## config.mk

```make
export PLATFORM = asap7
export DESIGN_NAME = lsu_mem_ctrl
export DESIGN_NICKNAME = d
export VERILOG_FILES = /design/src/rtl/lsu_pkg.sv /design/src/rtl/lsu_align.sv /design/src/rtl/lsu_mem_ctrl.sv
export SDC_FILE = /design/constraint.sdc
export NUM_CORES = 1
export LEC_CHECK = 0
export ABC_AREA = 0
export BUFFER_PORTS_ARGS = -buffer_cell BUFx2_ASAP7_75t_R
export CAP_MARGIN = 5
export CORE_ASPECT_RATIO = 1.75
export CORE_MARGIN = 1.2
export CORE_UTILIZATION = 43
export CORNER = TC
export DETAILED_ROUTE_END_ITERATION = 10
export GPL_TIMING_DRIVEN = 1
export PLACE_DENSITY_LB_ADDON = 0.1
export SLEW_MARGIN = 15
export SYNTH_ARGS = -nofsm -noshare
export SYNTH_HDL_FRONTEND = slang
export SYNTH_SLANG_ARGS = --single-unit
```

## constraint.sdc

```tcl
# times in ps, capacitances in fF
create_clock -name clk_i -period 320 [get_ports clk_i]
set_input_delay 48 -clock clk_i [delete_from_list [all_inputs] [get_ports clk_i]]
set_output_delay 48 -clock clk_i [all_outputs]
set_load 5 [all_outputs]
```

## src/rtl/lsu_pkg.sv

```systemverilog
// Shared types and RV32I funct3 encodings for the load/store controller.
package lsu_pkg;

  typedef enum logic [1:0] {
    IDLE = 2'd0,
    RD   = 2'd1,
    WR   = 2'd2,
    RESP = 2'd3
  } state_t;

  localparam logic [2:0] F3_B  = 3'b000;
  localparam logic [2:0] F3_H  = 3'b001;
  localparam logic [2:0] F3_W  = 3'b010;
  localparam logic [2:0] F3_BU = 3'b100;
  localparam logic [2:0] F3_HU = 3'b101;

endpackage

```

## src/rtl/lsu_align.sv

```systemverilog
// Combinational load extension, sub-word store merge and funct3 legality.
// Byte 0 of i_word always belongs to the request address, so no lane
// shifting is required; only extension and low-byte replacement.
module lsu_align
  import lsu_pkg::*;
#(
  parameter int WIDTH = 32
) (
  input  logic             i_we,
  input  logic [2:0]       i_funct3,
  input  logic [WIDTH-1:0] i_word,
  input  logic [WIDTH-1:0] i_wdata,
  output logic [WIDTH-1:0] o_load_data,
  output logic [WIDTH-1:0] o_store_word,
  output logic             o_illegal
);

  // Decode size/sign and build both the extended load and the merged store.
  always_comb begin
    // NOTE: every output gets a default first so no path can infer a latch.
    o_load_data  = '0;
    o_store_word = i_wdata;
    o_illegal    = 1'b0;
    if (i_we) begin
      case (i_funct3)
        F3_B:    o_store_word = {i_word[WIDTH-1:8], i_wdata[7:0]};
        F3_H:    o_store_word = {i_word[WIDTH-1:16], i_wdata[15:0]};
        F3_W:    o_store_word = i_wdata;
        default: o_illegal    = 1'b1;
      endcase
    end else begin
      case (i_funct3)
        F3_B:    o_load_data = {{(WIDTH-8){i_word[7]}}, i_word[7:0]};
        F3_BU:   o_load_data = {{(WIDTH-8){1'b0}}, i_word[7:0]};
        F3_H:    o_load_data = {{(WIDTH-16){i_word[15]}}, i_word[15:0]};
        F3_HU:   o_load_data = {{(WIDTH-16){1'b0}}, i_word[15:0]};
        F3_W:    o_load_data = i_word;
        default: o_illegal   = 1'b1;
      endcase
    end
  end

endmodule

```

## src/rtl/lsu_mem_ctrl.sv

```systemverilog
// Load/store controller between the CPU memory stage and a byte-addressed,
// little-endian RAM that reads combinationally and always writes 4 bytes.
// Sub-word stores use read-modify-write. All outputs are registered.
module lsu_mem_ctrl
  import lsu_pkg::*;
#(
  parameter int WIDTH  = 32,
  parameter int ADDR_W = 17
) (
  input  logic             clk_i,
  input  logic             rst_ni,
  input  logic             req_valid_i,
  output logic             req_ready_o,
  input  logic             req_we_i,
  input  logic [2:0]       req_funct3_i,
  input  logic [WIDTH-1:0] req_addr_i,
  input  logic [WIDTH-1:0] req_wdata_i,
  output logic             resp_valid_o,
  input  logic             resp_ready_i,
  output logic [WIDTH-1:0] resp_rdata_o,
  output logic             resp_err_o,
  output logic             mem_we_o,
  output logic [WIDTH-1:0] mem_a_o,
  output logic [WIDTH-1:0] mem_wd_o,
  input  logic [WIDTH-1:0] mem_rd_i
);

  state_t           r_state;
  logic             r_we;
  logic [2:0]       r_funct3;
  logic [WIDTH-1:0] r_wdata;
  logic             r_req_ready;
  logic             r_resp_valid;
  logic [WIDTH-1:0] r_rdata;
  logic             r_err;
  logic             r_mem_we;
  logic [WIDTH-1:0] r_mem_a;   // doubles as the latched request address
  logic [WIDTH-1:0] r_mem_wd;

  logic             w_idle;
  logic             w_accept;
  logic             w_fault;
  logic             w_we;
  logic [2:0]       w_funct3;
  logic [WIDTH-1:0] w_load_data;
  logic [WIDTH-1:0] w_store_word;
  logic             w_illegal;

  assign w_idle   = (r_state == IDLE);
  assign w_accept = req_valid_i && r_req_ready;
  assign w_fault  = |req_addr_i[WIDTH-1:ADDR_W];

  // Legality is judged on the live request in IDLE; extension and merge
  // work on the latched request while the RAM word is on mem_rd_i in RD.
  assign w_we     = w_idle ? req_we_i     : r_we;
  assign w_funct3 = w_idle ? req_funct3_i : r_funct3;

  lsu_align #(.WIDTH(WIDTH)) u_align (
    .i_we         (w_we),
    .i_funct3     (w_funct3),
    .i_word       (mem_rd_i),
    .i_wdata      (r_wdata),
    .o_load_data  (w_load_data),
    .o_store_word (w_store_word),
    .o_illegal    (w_illegal)
  );

  // Request/response FSM; every output is updated on the transition into
  // the state that presents it. The RAM word is consumed straight from
  // mem_rd_i on leaving RD, so the merged store is registered into mem_wd.
  always_ff @(posedge clk_i or negedge rst_ni) begin
    if (!rst_ni) begin
      r_state      <= IDLE;
      r_we         <= 1'b0;
      r_funct3     <= '0;
      r_wdata      <= '0;
      r_req_ready  <= 1'b1;
      r_resp_valid <= 1'b0;
      r_rdata      <= '0;
      r_err        <= 1'b0;
      r_mem_we     <= 1'b0;
      r_mem_a      <= '0;
      r_mem_wd     <= '0;
    end else begin
      // NOTE: non-blocking assignments keep every register reading the
      // pre-edge values, independent of statement order.
      case (r_state)
        IDLE: begin
          if (w_accept) begin
            r_we        <= req_we_i;
            r_funct3    <= req_funct3_i;
            r_wdata     <= req_wdata_i;
            r_req_ready <= 1'b0;
            if (w_illegal || w_fault) begin
              r_state      <= RESP;
              r_resp_valid <= 1'b1;
              r_err        <= 1'b1;
              r_rdata      <= '0;
            end else if (req_we_i && (req_funct3_i == F3_W)) begin
              r_state  <= WR;
              r_mem_a  <= req_addr_i;
              r_mem_we <= 1'b1;
              r_mem_wd <= req_wdata_i;
            end else begin
              r_state <= RD;
              r_mem_a <= req_addr_i;
            end
          end
        end
        RD: begin
          if (r_we) begin
            r_state  <= WR;
            r_mem_we <= 1'b1;
            r_mem_wd <= w_store_word;
          end else begin
            r_state      <= RESP;
            r_resp_valid <= 1'b1;
            r_rdata      <= w_load_data;
            r_err        <= 1'b0;
          end
        end
        WR: begin
          r_state      <= RESP;
          r_mem_we     <= 1'b0;
          r_resp_valid <= 1'b1;
          r_rdata      <= '0;
          r_err        <= 1'b0;
        end
        RESP: begin
          if (resp_ready_i) begin
            r_state      <= IDLE;
            r_resp_valid <= 1'b0;
            r_req_ready  <= 1'b1;
            r_rdata      <= '0;
            r_err        <= 1'b0;
          end
        end
        default: r_state <= IDLE;
      endcase
    end
  end

  assign req_ready_o  = r_req_ready;
  assign resp_valid_o = r_resp_valid;
  assign resp_rdata_o = r_rdata;
  assign resp_err_o   = r_err;
  assign mem_we_o     = r_mem_we;
  assign mem_a_o      = r_mem_a;
  assign mem_wd_o     = r_mem_wd;

endmodule
```

==> results of run 1 <==
where the power goes:
| group | switching [mW] | internal, mW |
|---|---|---|
| clock | 0.194 | 0.322 |
| sequential | 0.109 | 0.713 |
| combinational | 0.737 | 0.583 |
metal layers:
metal	global-route usage, %	vias to the layer above	routed length, um
M3	19.92	515	1309
M2	20.72	4558	944
M7	0	-	0
M4	4.494	73	266
M1	-	3242	-
M6	0	0	0
M5	2.638	0	78
timing repair:
item	in CTS	in global routing
pin swaps	1	5
hold buffers	113	18
cloned	0	3
gates resized for setup	1	14
setup buffers	0	3
endpoints found under the setup margin	1	81
hold endpoints to repair	123	18
state kept, by name (all words and copies together), names as in the netlist:
register / count
mem_a_o: 32
mem_wd_o: 32
r_wdata: 32
resp_rdata_o: 32
r_funct3: 3
r_state: 2
mem_we_o: 1
r_we: 1
req_ready_o: 1
resp_err_o: 1
resp_valid_o: 1
worst register-to-register path, delay by kind of cell, from the launching register on:
kind / cells / stage delay [ps]
buffers and inverters: 2 / 52
and+or+nand+nor: 3 / 88
DFF: 1 / 77
AOI/OAI and AO/OA: 3 / 77
how the worst max path moves through the flow:
stage / to / slack [ps] / cells after the start
after floorplan: mem_wd_o[21] / -2 / 9
after global placement: mem_wd_o[19] / 3 / 8
after detailed placement: mem_wd_o[19] / 2 / 8
after CTS: mem_wd_o[19] / 1 / 8
after global routing: mem_wd_o[19] / -0.3 / 8
final: resp_rdata_o[28] / 7 / 8
through the flow:
stage / hold WS, ps / util, %
floorplan: 21.33 / -
global placement: 58.02 / 54.65
detailed placement: 58.56 / 54.65
CTS: 0.03973 / 60.44
global route: 0.007813 / 61.38
finish: 4.692 / 61.38
final cells by class:
cell class	instances	area [um2]	share of cell area (%)
clock buffers	27	5.030	3.486
tie cells	138	6.036	4.183
clock inverters	4	0.2916	0.2021
multi-input cells	396	40.04	27.75
well taps	150	4.374	3.031
flip-flops and latches	138	52.31	36.25
inverters	152	6.663	4.618
repair buffers	380	29.55	20.48
synthesized netlist by cell type, types with 2 or more instances:
cell / count / share of area, %
AO22x2: 29 / 4.1
OR4x1: 3 / 0.30
AND3x1: 15 / 1.3
INVx1: 152 / 6.5
AOI21x1: 10 / 1.1
OA21x2: 6 / 0.59
OR3x1: 34 / 2.9
OA211x2: 24 / 2.7
AND2x4: 2 / 0.28
BUFx2: 30 / 2.1
DFFASRHQNx1: 138 / 51
AO21x2: 2 / 0.20
AO21x1: 124 / 11
BUFx6f: 5 / 0.71
AND2x2: 6 / 0.51
NOR2x1: 77 / 6.5
NAND3x1: 2 / 0.31
BUFx3: 10 / 0.85
AO221x1: 9 / 1.3
NAND2x1: 10 / 0.85
AO22x1: 4 / 0.51
AOI22x1: 4 / 0.57
OAI21x1: 26 / 2.9
cells by family (layout without fill, tap and decap cells):
family	count (synthesis)	in the layout	share of synthesized area, %
flops	138	138	50.78
compound gates	241	241	25.05
buf+inv	198	563	10.39
simple gates	155	155	13.74
other cells	1	138	0.04246
==> flow_metrics.env, run 1 <==
export IMPL_dpl_cell_count=1217
export IMPL_fin_area_um2=144.3
export IMPL_worstPathMaxFanout=16
export IMPL_critPathLaunch="r_state[0]"
export IMPL_synth_cell_types=34
export IMPL_place_congestion=0.5484
export IMPL_grt_start_max_net_pins=45
export IMPL_synthToLayoutAreaGrowth_pct=40.07
export IMPL_core_area_um2=235.1
export IMPL_cp_start_kind="register"
export IMPL_cts_root_buf="BUFx4"
export IMPL_worstRegToRegCells=8
export IMPL_drive_gt1_share_pct=39.43
export IMPL_synth_ff_type="DFFASRHQNx1"
export IMPL_cts_tree="done"
export IMPL_yosysWarnings=1
export IMPL_total_power_mw=2.658
export IMPL_worstPathRequired_ps=386
export IMPL_numPortBuffers=203
export IMPL_final_cells=1385
export IMPL_drt_iter0_drc=177
export IMPL_cts_sinks=138
export IMPL_fill_cells=1305
export IMPL_endpoint_kind="register"
export IMPL_min_path_type="input port to register"
export IMPL_die_area_um2=322.5
export IMPL_grtUsageTotal_pct=9.745
export IMPL_cp_common_cell="BUFx3"
export IMPL_vdd_ir_drop_max_uv=5017
export IMPL_syn_area_um2=103.0
export IMPL_grt_first_pass_wirelength_um=4020
export IMPL_via_count=8388
export IMPL_fin_crit_sh_pct=97.68
export IMPL_die_h_um=22.88
export IMPL_min_period_ps=312.6
export IMPL_hp_start="req_wdata_i[31]"
export IMPL_clkTransAtPathRegs_ps=15
export IMPL_min_path_cells=3
export IMPL_n_antenna_cell=0
export IMPL_clock_fmax_ghz=3.199
export IMPL_r2r_slack_ps=7
export IMPL_initial_core_util_pct=43.82
export IMPL_worst_r2r_startpoint="r_state[0]"
export IMPL_finalSetupTns_ps=0
export IMPL_final_cell_mix="BUFx2, INVx1, DFFASRHQNx1, TIEHIx1, AO21x1"
export IMPL_pre_cts_ws_ps=1.833
export IMPL_ys_async_sr_fraction_pct=100.0
export IMPL_cts_max_path_buffers=2
export IMPL_dpl_hpwl_um=1916
export IMPL_crit_family="simple AND/OR/NAND/NOR gates"
export IMPL_finalHoldViolCount=0
export IMPL_avgSynthCellArea_um2=0.1405
export IMPL_r2r_end="resp_rdata_o[28]"
export IMPL_maxCapViolCount=0
export IMPL_die_x_um=14.10
export IMPL_first_pass_iters=4
export IMPL_io_pins=204
export IMPL_hold_end="r_wdata[31]"
export IMPL_finClkSkew_ps=5.307
export IMPL_dpl_cell_area_um2=128.5
export IMPL_crit_chain="BUFx3 -> NAND3x1 -> OA21x2 -> BUFx3 -> AND5x1 -> OR2x6 -> AO21x1 -> AO22x2"
export IMPL_vias_per_cell=6.056
export IMPL_yosysSeqAreaShare_pct=50.78
export IMPL_cp_num_buf_inv=2
export IMPL_setup_viol=0
export IMPL_final_setup_worst_slack_ps=7.415
export IMPL_cts_htree_levels=4
export IMPL_outcome="completed"
export IMPL_slew_viol_final=0
export IMPL_synth_seq_cells=138
export IMPL_critPathMaxStageDelay_ps=77
export IMPL_overflow=0
export IMPL_grt_pass1_vias=7777
export IMPL_power_density_nw_per_um2=18420
export IMPL_relSlewSlack_pct=58.39
export IMPL_ant_nets=0
export IMPL_drt_total_wl_um=2599
export IMPL_p_leak_nw=109.3
export IMPL_row_count=75
export IMPL_cpMaxStageDelayCell="DFFASRHQNx1"
export IMPL_worstPathArrival_ps=379
export IMPL_cts_buffers=17
export IMPL_worst_setup_path_type="register to register"
export IMPL_detail_route_wl_per_cell_um=1.877
export IMPL_worst_pin_slew_ps=133.2
export IMPL_drc=0
export IMPL_nets=1327
export IMPL_mostFrequentLayoutCell="BUFx2"
export IMPL_syn_inst=733
export IMPL_insertion_delay_ps=86
No activity file was read; power rests on OpenSTA's default activity.
==> run 2, diff against run 1 <==
==> constraint.sdc (replaced) <==
# times in ps, capacitances in fF
create_clock -name clk_i -period 360 [get_ports clk_i]
set_input_delay 54 -clock clk_i [delete_from_list [all_inputs] [get_ports clk_i]]
set_output_delay 54 -clock clk_i [all_outputs]
set_load 5 [all_outputs]
==> run 2 against run 1 <==
Non-clock buffer count fell by 81. Final cell count fell by 5.8%. Global-route usage fell by 0.32 points. Critical path type unchanged. Largest cell class unchanged. Largest power group unchanged.
==> flow_metrics.env, run 2 (synthesized netlist as in run 1, its figures left out) <==
export IMPL_drc=0
export IMPL_crit_family="compound AO/OA/AOI/OAI gates"
export IMPL_via_count=7927
export IMPL_grt_start_max_net_pins=69
export IMPL_drt_iter0_drc=180
export IMPL_vdd_ir_drop_max_uv=3990
export IMPL_grt_first_pass_wirelength_um=3847
export IMPL_whs_ps=7.049
export IMPL_cts_root_buf="BUFx4"
export IMPL_dpl_hpwl_um=1850
export IMPL_cts_htree_levels=4
export IMPL_detail_route_wl_per_cell_um=1.884
export IMPL_min_path_type="input port to register"
export IMPL_drive_gt1_share_pct=34.98
export IMPL_cts_sinks=138
export IMPL_cts_resized_gates=0
export IMPL_cp_num_buf_inv=2
export IMPL_worst_setup_path_type="register to register"
export IMPL_finalHoldViolCount=0
export IMPL_overflow=0
export IMPL_crit_end="mem_wd_o[19]"
export IMPL_nets=1246
export IMPL_path_depth=8
export IMPL_cts_buffers=17
export IMPL_die_x_um=14.10
export IMPL_power_density_nw_per_um2=16620
export IMPL_fin_crit_sh_pct=96.28
export IMPL_regArea_um2=52.31
export IMPL_relSlewSlack_pct=54.75
export IMPL_min_period_ps=346.6
export IMPL_row_count=75
export IMPL_worstRegToRegCells=8
export IMPL_maxCapViolCount=0
export IMPL_cp_start_kind="register"
export IMPL_io_pins=204
export IMPL_r2r_end="mem_wd_o[19]"
export IMPL_outcome="completed"
export IMPL_clkTransAtPathRegs_ps=14
export IMPL_die_h_um=22.88
export IMPL_mostFrequentLayoutCell="BUFx2"
export IMPL_grt_pass1_vias=7530
export IMPL_fin_util_pct=58.34
export IMPL_final_setup_worst_slack_ps=13.39
export IMPL_vias_per_cell=6.074
export IMPL_critPathMaxStageDelay_ps=60
export IMPL_place_congestion=0.5369
export IMPL_slew_viol_final=0
export IMPL_critPathLaunch="r_state[1]"
export IMPL_cts_tree="done"
export IMPL_synthToLayoutAreaGrowth_pct=33.13
export IMPL_dpl_cell_count=1200
export IMPL_setup_viol=0
export IMPL_drt_total_wl_um=2458
export IMPL_finClkSkew_ps=6.364
export IMPL_ant_nets=0
export IMPL_cpMaxStageDelayCell="DFFASRHQNx1"
export IMPL_endpoint_kind="register"
export IMPL_finalSetupTns_ps=0
export IMPL_crit_chain="BUFx6f -> AND2x4 -> OA21x2 -> OR3x1 -> AO31x2 -> NAND2x1 -> BUFx3 -> OA21x2"
export IMPL_initial_core_util_pct=43.82
export IMPL_clock_fmax_ghz=2.885
export IMPL_pre_cts_ws_ps=12.12
export IMPL_worst_pin_slew_ps=144.8
export IMPL_first_pass_iters=4
export IMPL_r2r_slack_ps=13
export IMPL_final_cell_mix="BUFx2, INVx1, DFFASRHQNx1, TIEHIx1, AO21x1"
export IMPL_insertion_delay_ps=86
export IMPL_fill_cells=1349
export IMPL_cp_common_cell="OA21x2"
export IMPL_n_antenna_cell=0
export IMPL_core_area_um2=235.1
export IMPL_worstPathMaxFanout=16
export IMPL_p_leak_nw=99.57
export IMPL_final_cells=1305
export IMPL_grtUsageTotal_pct=9.424
export IMPL_die_area_um2=322.5
export IMPL_cts_max_path_buffers=2
export IMPL_worstPathArrival_ps=412
export IMPL_numPortBuffers=203
export IMPL_worst_r2r_startpoint="r_state[1]"
export IMPL_rsz0062_at_grt="no"
export IMPL_worstPathRequired_ps=425
export IMPL_multi_input_area_um2=39.96
## run 2: cell types whose count changed in the layout (fill, tap and decap cells not counted), moves of 2 or more
cell    before  now
BUFx3       27   17
BUFx4f       3    0
BUFx10      21   19
BUFx2      335  279
INVx3        4    2
BUFx6f      13    6
## run 2: layout make-up
type	count	area share [%]
Tie cell	138	4.401
Timing Repair Buffer	299	16.51
Multi-Input combinational cell	396	29.14
Sequential cell	138	38.14
Clock inverter	4	0.2445
Inverter	152	4.847
Tap cell	150	3.189
Clock buffer	28	3.529
## run 2: what timing repair did
item                       in CTS  in global routing
setup endpoints to repair       0                  1
setup buffers                   0                  1
hold buffers                   65                  7
hold endpoints to repair      102                  7
## run 2: worst register-to-register path: cells and delay by family, from the launching register on
family	cells	stage delay (ps)
AOI/OAI and AO/OA	3	100
buffers and inverters	2	73
DFF	1	60
and+or+nand+nor	3	94
## run 2: power by group
part           switching, mW  internal (mW)
sequential            0.0980          0.633
combinational          0.632          0.471
clock                  0.173          0.272
total                  0.903           1.38
## run 2: through the flow
step	power [mW]	instance area, um2
final	2.280	137.2
after global routing	2.365	137.2
after CTS	2.288	136.5
after global placement	1.824	126.6
after detailed placement	1.829	126.6
after floorplan	1.625	109.0
## run 2: worst min-delay path by stage
stage | startpoint | end | slack, ps | cells past startpoint
detailed placement | mem_wd_o[4] | mem_wd_o[4] | 59 | 1
CTS | mem_rd_i[5] | resp_rdata_o[5] | 0.08 | 3
finish | req_addr_i[4] | mem_a_o[4] | 7 | 3
floorplan | rst_ni | req_ready_o | 27 | 0
global placement | mem_wd_o[5] | mem_wd_o[5] | 58 | 1
global route | req_addr_i[16] | mem_a_o[16] | 1 | 3
## run 2: metal layers
metal | vias up | wire length (um) | track usage [%]
M6 | 0 | 0 | 0
M7 | - | 0 | 0
M5 | 0 | 114 | 3.434
M4 | 105 | 224 | 3.786
M2 | 4312 | 847 | 18.73
M3 | 429 | 1272 | 20.04
M1 | 3081 | - | -
==> run 3, diff against run 2 <==
--- a/config.mk
+++ b/config.mk
@@ -10,8 +10,9 @@
 export CAP_MARGIN = 5
 export CORE_ASPECT_RATIO = 1.75
 export CORE_MARGIN = 1.2
-export CORE_UTILIZATION = 43
+export CORE_UTILIZATION = 23
 export CORNER = TC
+export CTS_CLUSTER_DIAMETER = 25
 export DETAILED_ROUTE_END_ITERATION = 10
 export GPL_TIMING_DRIVEN = 1
 export PLACE_DENSITY_LB_ADDON = 0.1
==> run 3 against run 2 <==
Sequential power about the same. Die area up 73%. Count of clock-buffer cells in the layout down 9. Critical endpoint is now mem_a_o[10]. Maximum frequency up 0.59%. Worst setup slack better by 2.0 ps. Combinational power about the same. Cell area up 2.7%. Final cell count up 3.6%. Non-clock buffer count down 9.
==> flow_metrics.env, run 3 (synthesized netlist as in run 1, its figures left out) <==
export IMPL_worstPathRequired_ps=418
export IMPL_slew_viol_final=0
export IMPL_cts_max_path_buffers=2
export IMPL_total_power_mw=2.453
export IMPL_cts_htree_levels=4
export IMPL_fill_cells=2186
export IMPL_power_density_nw_per_um2=17420
export IMPL_min_path_type="input port to register"
export IMPL_final_cell_mix="BUFx2, INVx1, DFFASRHQNx1, TIEHIx1, AO21x1"
export IMPL_crit_family="simple AND/OR/NAND/NOR gates"
export IMPL_initial_core_util_pct=23.25
export IMPL_first_pass_iters=4
export IMPL_finalSetupTns_ps=0
export IMPL_cts_buffers=17
export IMPL_min_period_ps=344.6
export IMPL_drc=0
export IMPL_clkTransAtPathRegs_ps=18
export IMPL_m2_usage_pct=14.78
export IMPL_regArea_um2=52.31
export IMPL_cp_common_cell="BUFx6f"
export IMPL_m3_usage_pct=11.98
export IMPL_rsz0062_at_grt="no"
export IMPL_grt_pass1_vias=7456
export IMPL_n_antenna_cell=0
export IMPL_endpoint_kind="register"
export IMPL_maxCapViolCount=0
export IMPL_cts_root_buf="BUFx8"
export IMPL_clock_fmax_ghz=2.902
export IMPL_row_count=103
export IMPL_hp_start="mem_rd_i[4]"
export IMPL_critPathLaunch="r_state[0]"
export IMPL_critPathMaxStageDelay_ps=59
export IMPL_vdd_ir_drop_max_uv=4979
export IMPL_nets=1237
export IMPL_fin_area_um2=140.8
export IMPL_finalHoldViolCount=0
export IMPL_whs_ps=6.569
export IMPL_drt_iter0_drc=190
export IMPL_core_area_um2=443.0
export IMPL_busiest_layer="M2"
export IMPL_crit_chain="BUFx6f -> AND2x4 -> OA21x2 -> OR3x1 -> AND3x1 -> BUFx6f -> NOR2x1 -> AO21x1"
export IMPL_die_x_um=18.40
export IMPL_cts_tree="done"
export IMPL_dpl_hpwl_um=2132
export IMPL_fin_crit_sh_pct=95.72
export IMPL_synthToLayoutAreaGrowth_pct=36.71
export IMPL_drive_gt1_share_pct=34.47
export IMPL_final_cells=1352
export IMPL_pre_cts_ws_ps=0.8437
export IMPL_vias_per_cell=5.993
export IMPL_relSlewSlack_pct=58.16
export IMPL_cpMaxStageDelayCell="DFFASRHQNx1"
export IMPL_grt_use_m4_pct=2.541
export IMPL_detail_route_wl_per_cell_um=2.180
export IMPL_setup_viol=0
export IMPL_finClkSkew_ps=5.628
export IMPL_via_count=8102
export IMPL_worstPathArrival_ps=402
export IMPL_numPortBuffers=203
export IMPL_worst_r2r_startpoint="r_state[0]"
export IMPL_overflow=0
export IMPL_worstPathMaxFanout=37
export IMPL_fin_util_pct=31.79
export IMPL_grtUsageTotal_pct=6.340
export IMPL_p_leak_nw=102.9
export IMPL_place_congestion=0.5236
export IMPL_worst_setup_path_type="register to register"
export IMPL_worst_pin_slew_ps=133.9
export IMPL_final_setup_worst_slack_ps=15.42
export IMPL_insertion_delay_ps=78
export IMPL_ant_nets=0
export IMPL_multi_input_area_um2=39.96
export IMPL_drt_total_wl_um=2947
export IMPL_mostFrequentLayoutCell="BUFx2"
export IMPL_io_pins=204
export IMPL_cp_start_kind="register"
export IMPL_cts_sinks=138
export IMPL_grt_first_pass_wirelength_um=4440
export IMPL_die_area_um2=559.2
export IMPL_die_h_um=30.40
export IMPL_cp_num_buf_inv=2
export IMPL_dpl_cell_count=1255
export IMPL_dpl_cell_area_um2=128.4
export IMPL_grt_start_max_net_pins=63
export IMPL_outcome="completed"
## run 3: changes by cell type in the layout (fill, tap and decap cells not counted), moves of 3 or more
cell and change:
CKINVDCx5p33 +3, BUFx10 -18, BUFx16f +16, INVx4 +4
BUFx2 -14, BUFx3 -6, BUFx6f +6
## run 3: area by class of cell
type	count	share of cell area, %
sequential	138	37.14
multi-input combinational	396	28.37
inverter	152	4.720
clock inverter	13	1.377
tie	138	4.286
timing repair buffer	290	15.80
tap	206	4.265
clock buffer	19	4.037
## run 3: tightest hold or removal path, cell delays in order
cell	delay [ps]
BUFx2	15
BUFx2	17
AO22x2	18
## run 3: worst paths after layout
kind	slack, ps	depth (start not counted)	end
min in group asynchronous	17	3	mem_a_o[22]
worst max-delay path	15	8	mem_a_o[10]
max in group asynchronous	240	4	resp_rdata_o[26]
worst max register to register	15	8	mem_a_o[10]
worst min register to register	57	1	mem_wd_o[1]
worst min-delay path	7	3	resp_rdata_o[4]
## run 3: report_power, final
part           internal (mW)  leakage [nW]  total, mW  switching, mW
Clock                  0.355          10.6      0.596          0.240
Sequential             0.634          24.3      0.730         0.0965
Combinational          0.475          67.9       1.13          0.653
## run 3: timing repair
item,4_1_cts,5_1_grt
setup endpoints to repair,12,6
gates resized for setup,0,2
hold buffers,62,1
setup buffers,2,0
endpoints found under the hold margin,85,1
## run 3: metal layers
metal | wire [um] | share of wire [%]
M2 | 1282 | 44
M3 | 1346 | 46
M4 | 234 | 7.9
M5 | 83 | 2.8
M6 | 0 | 0
M7 | 0 | 0
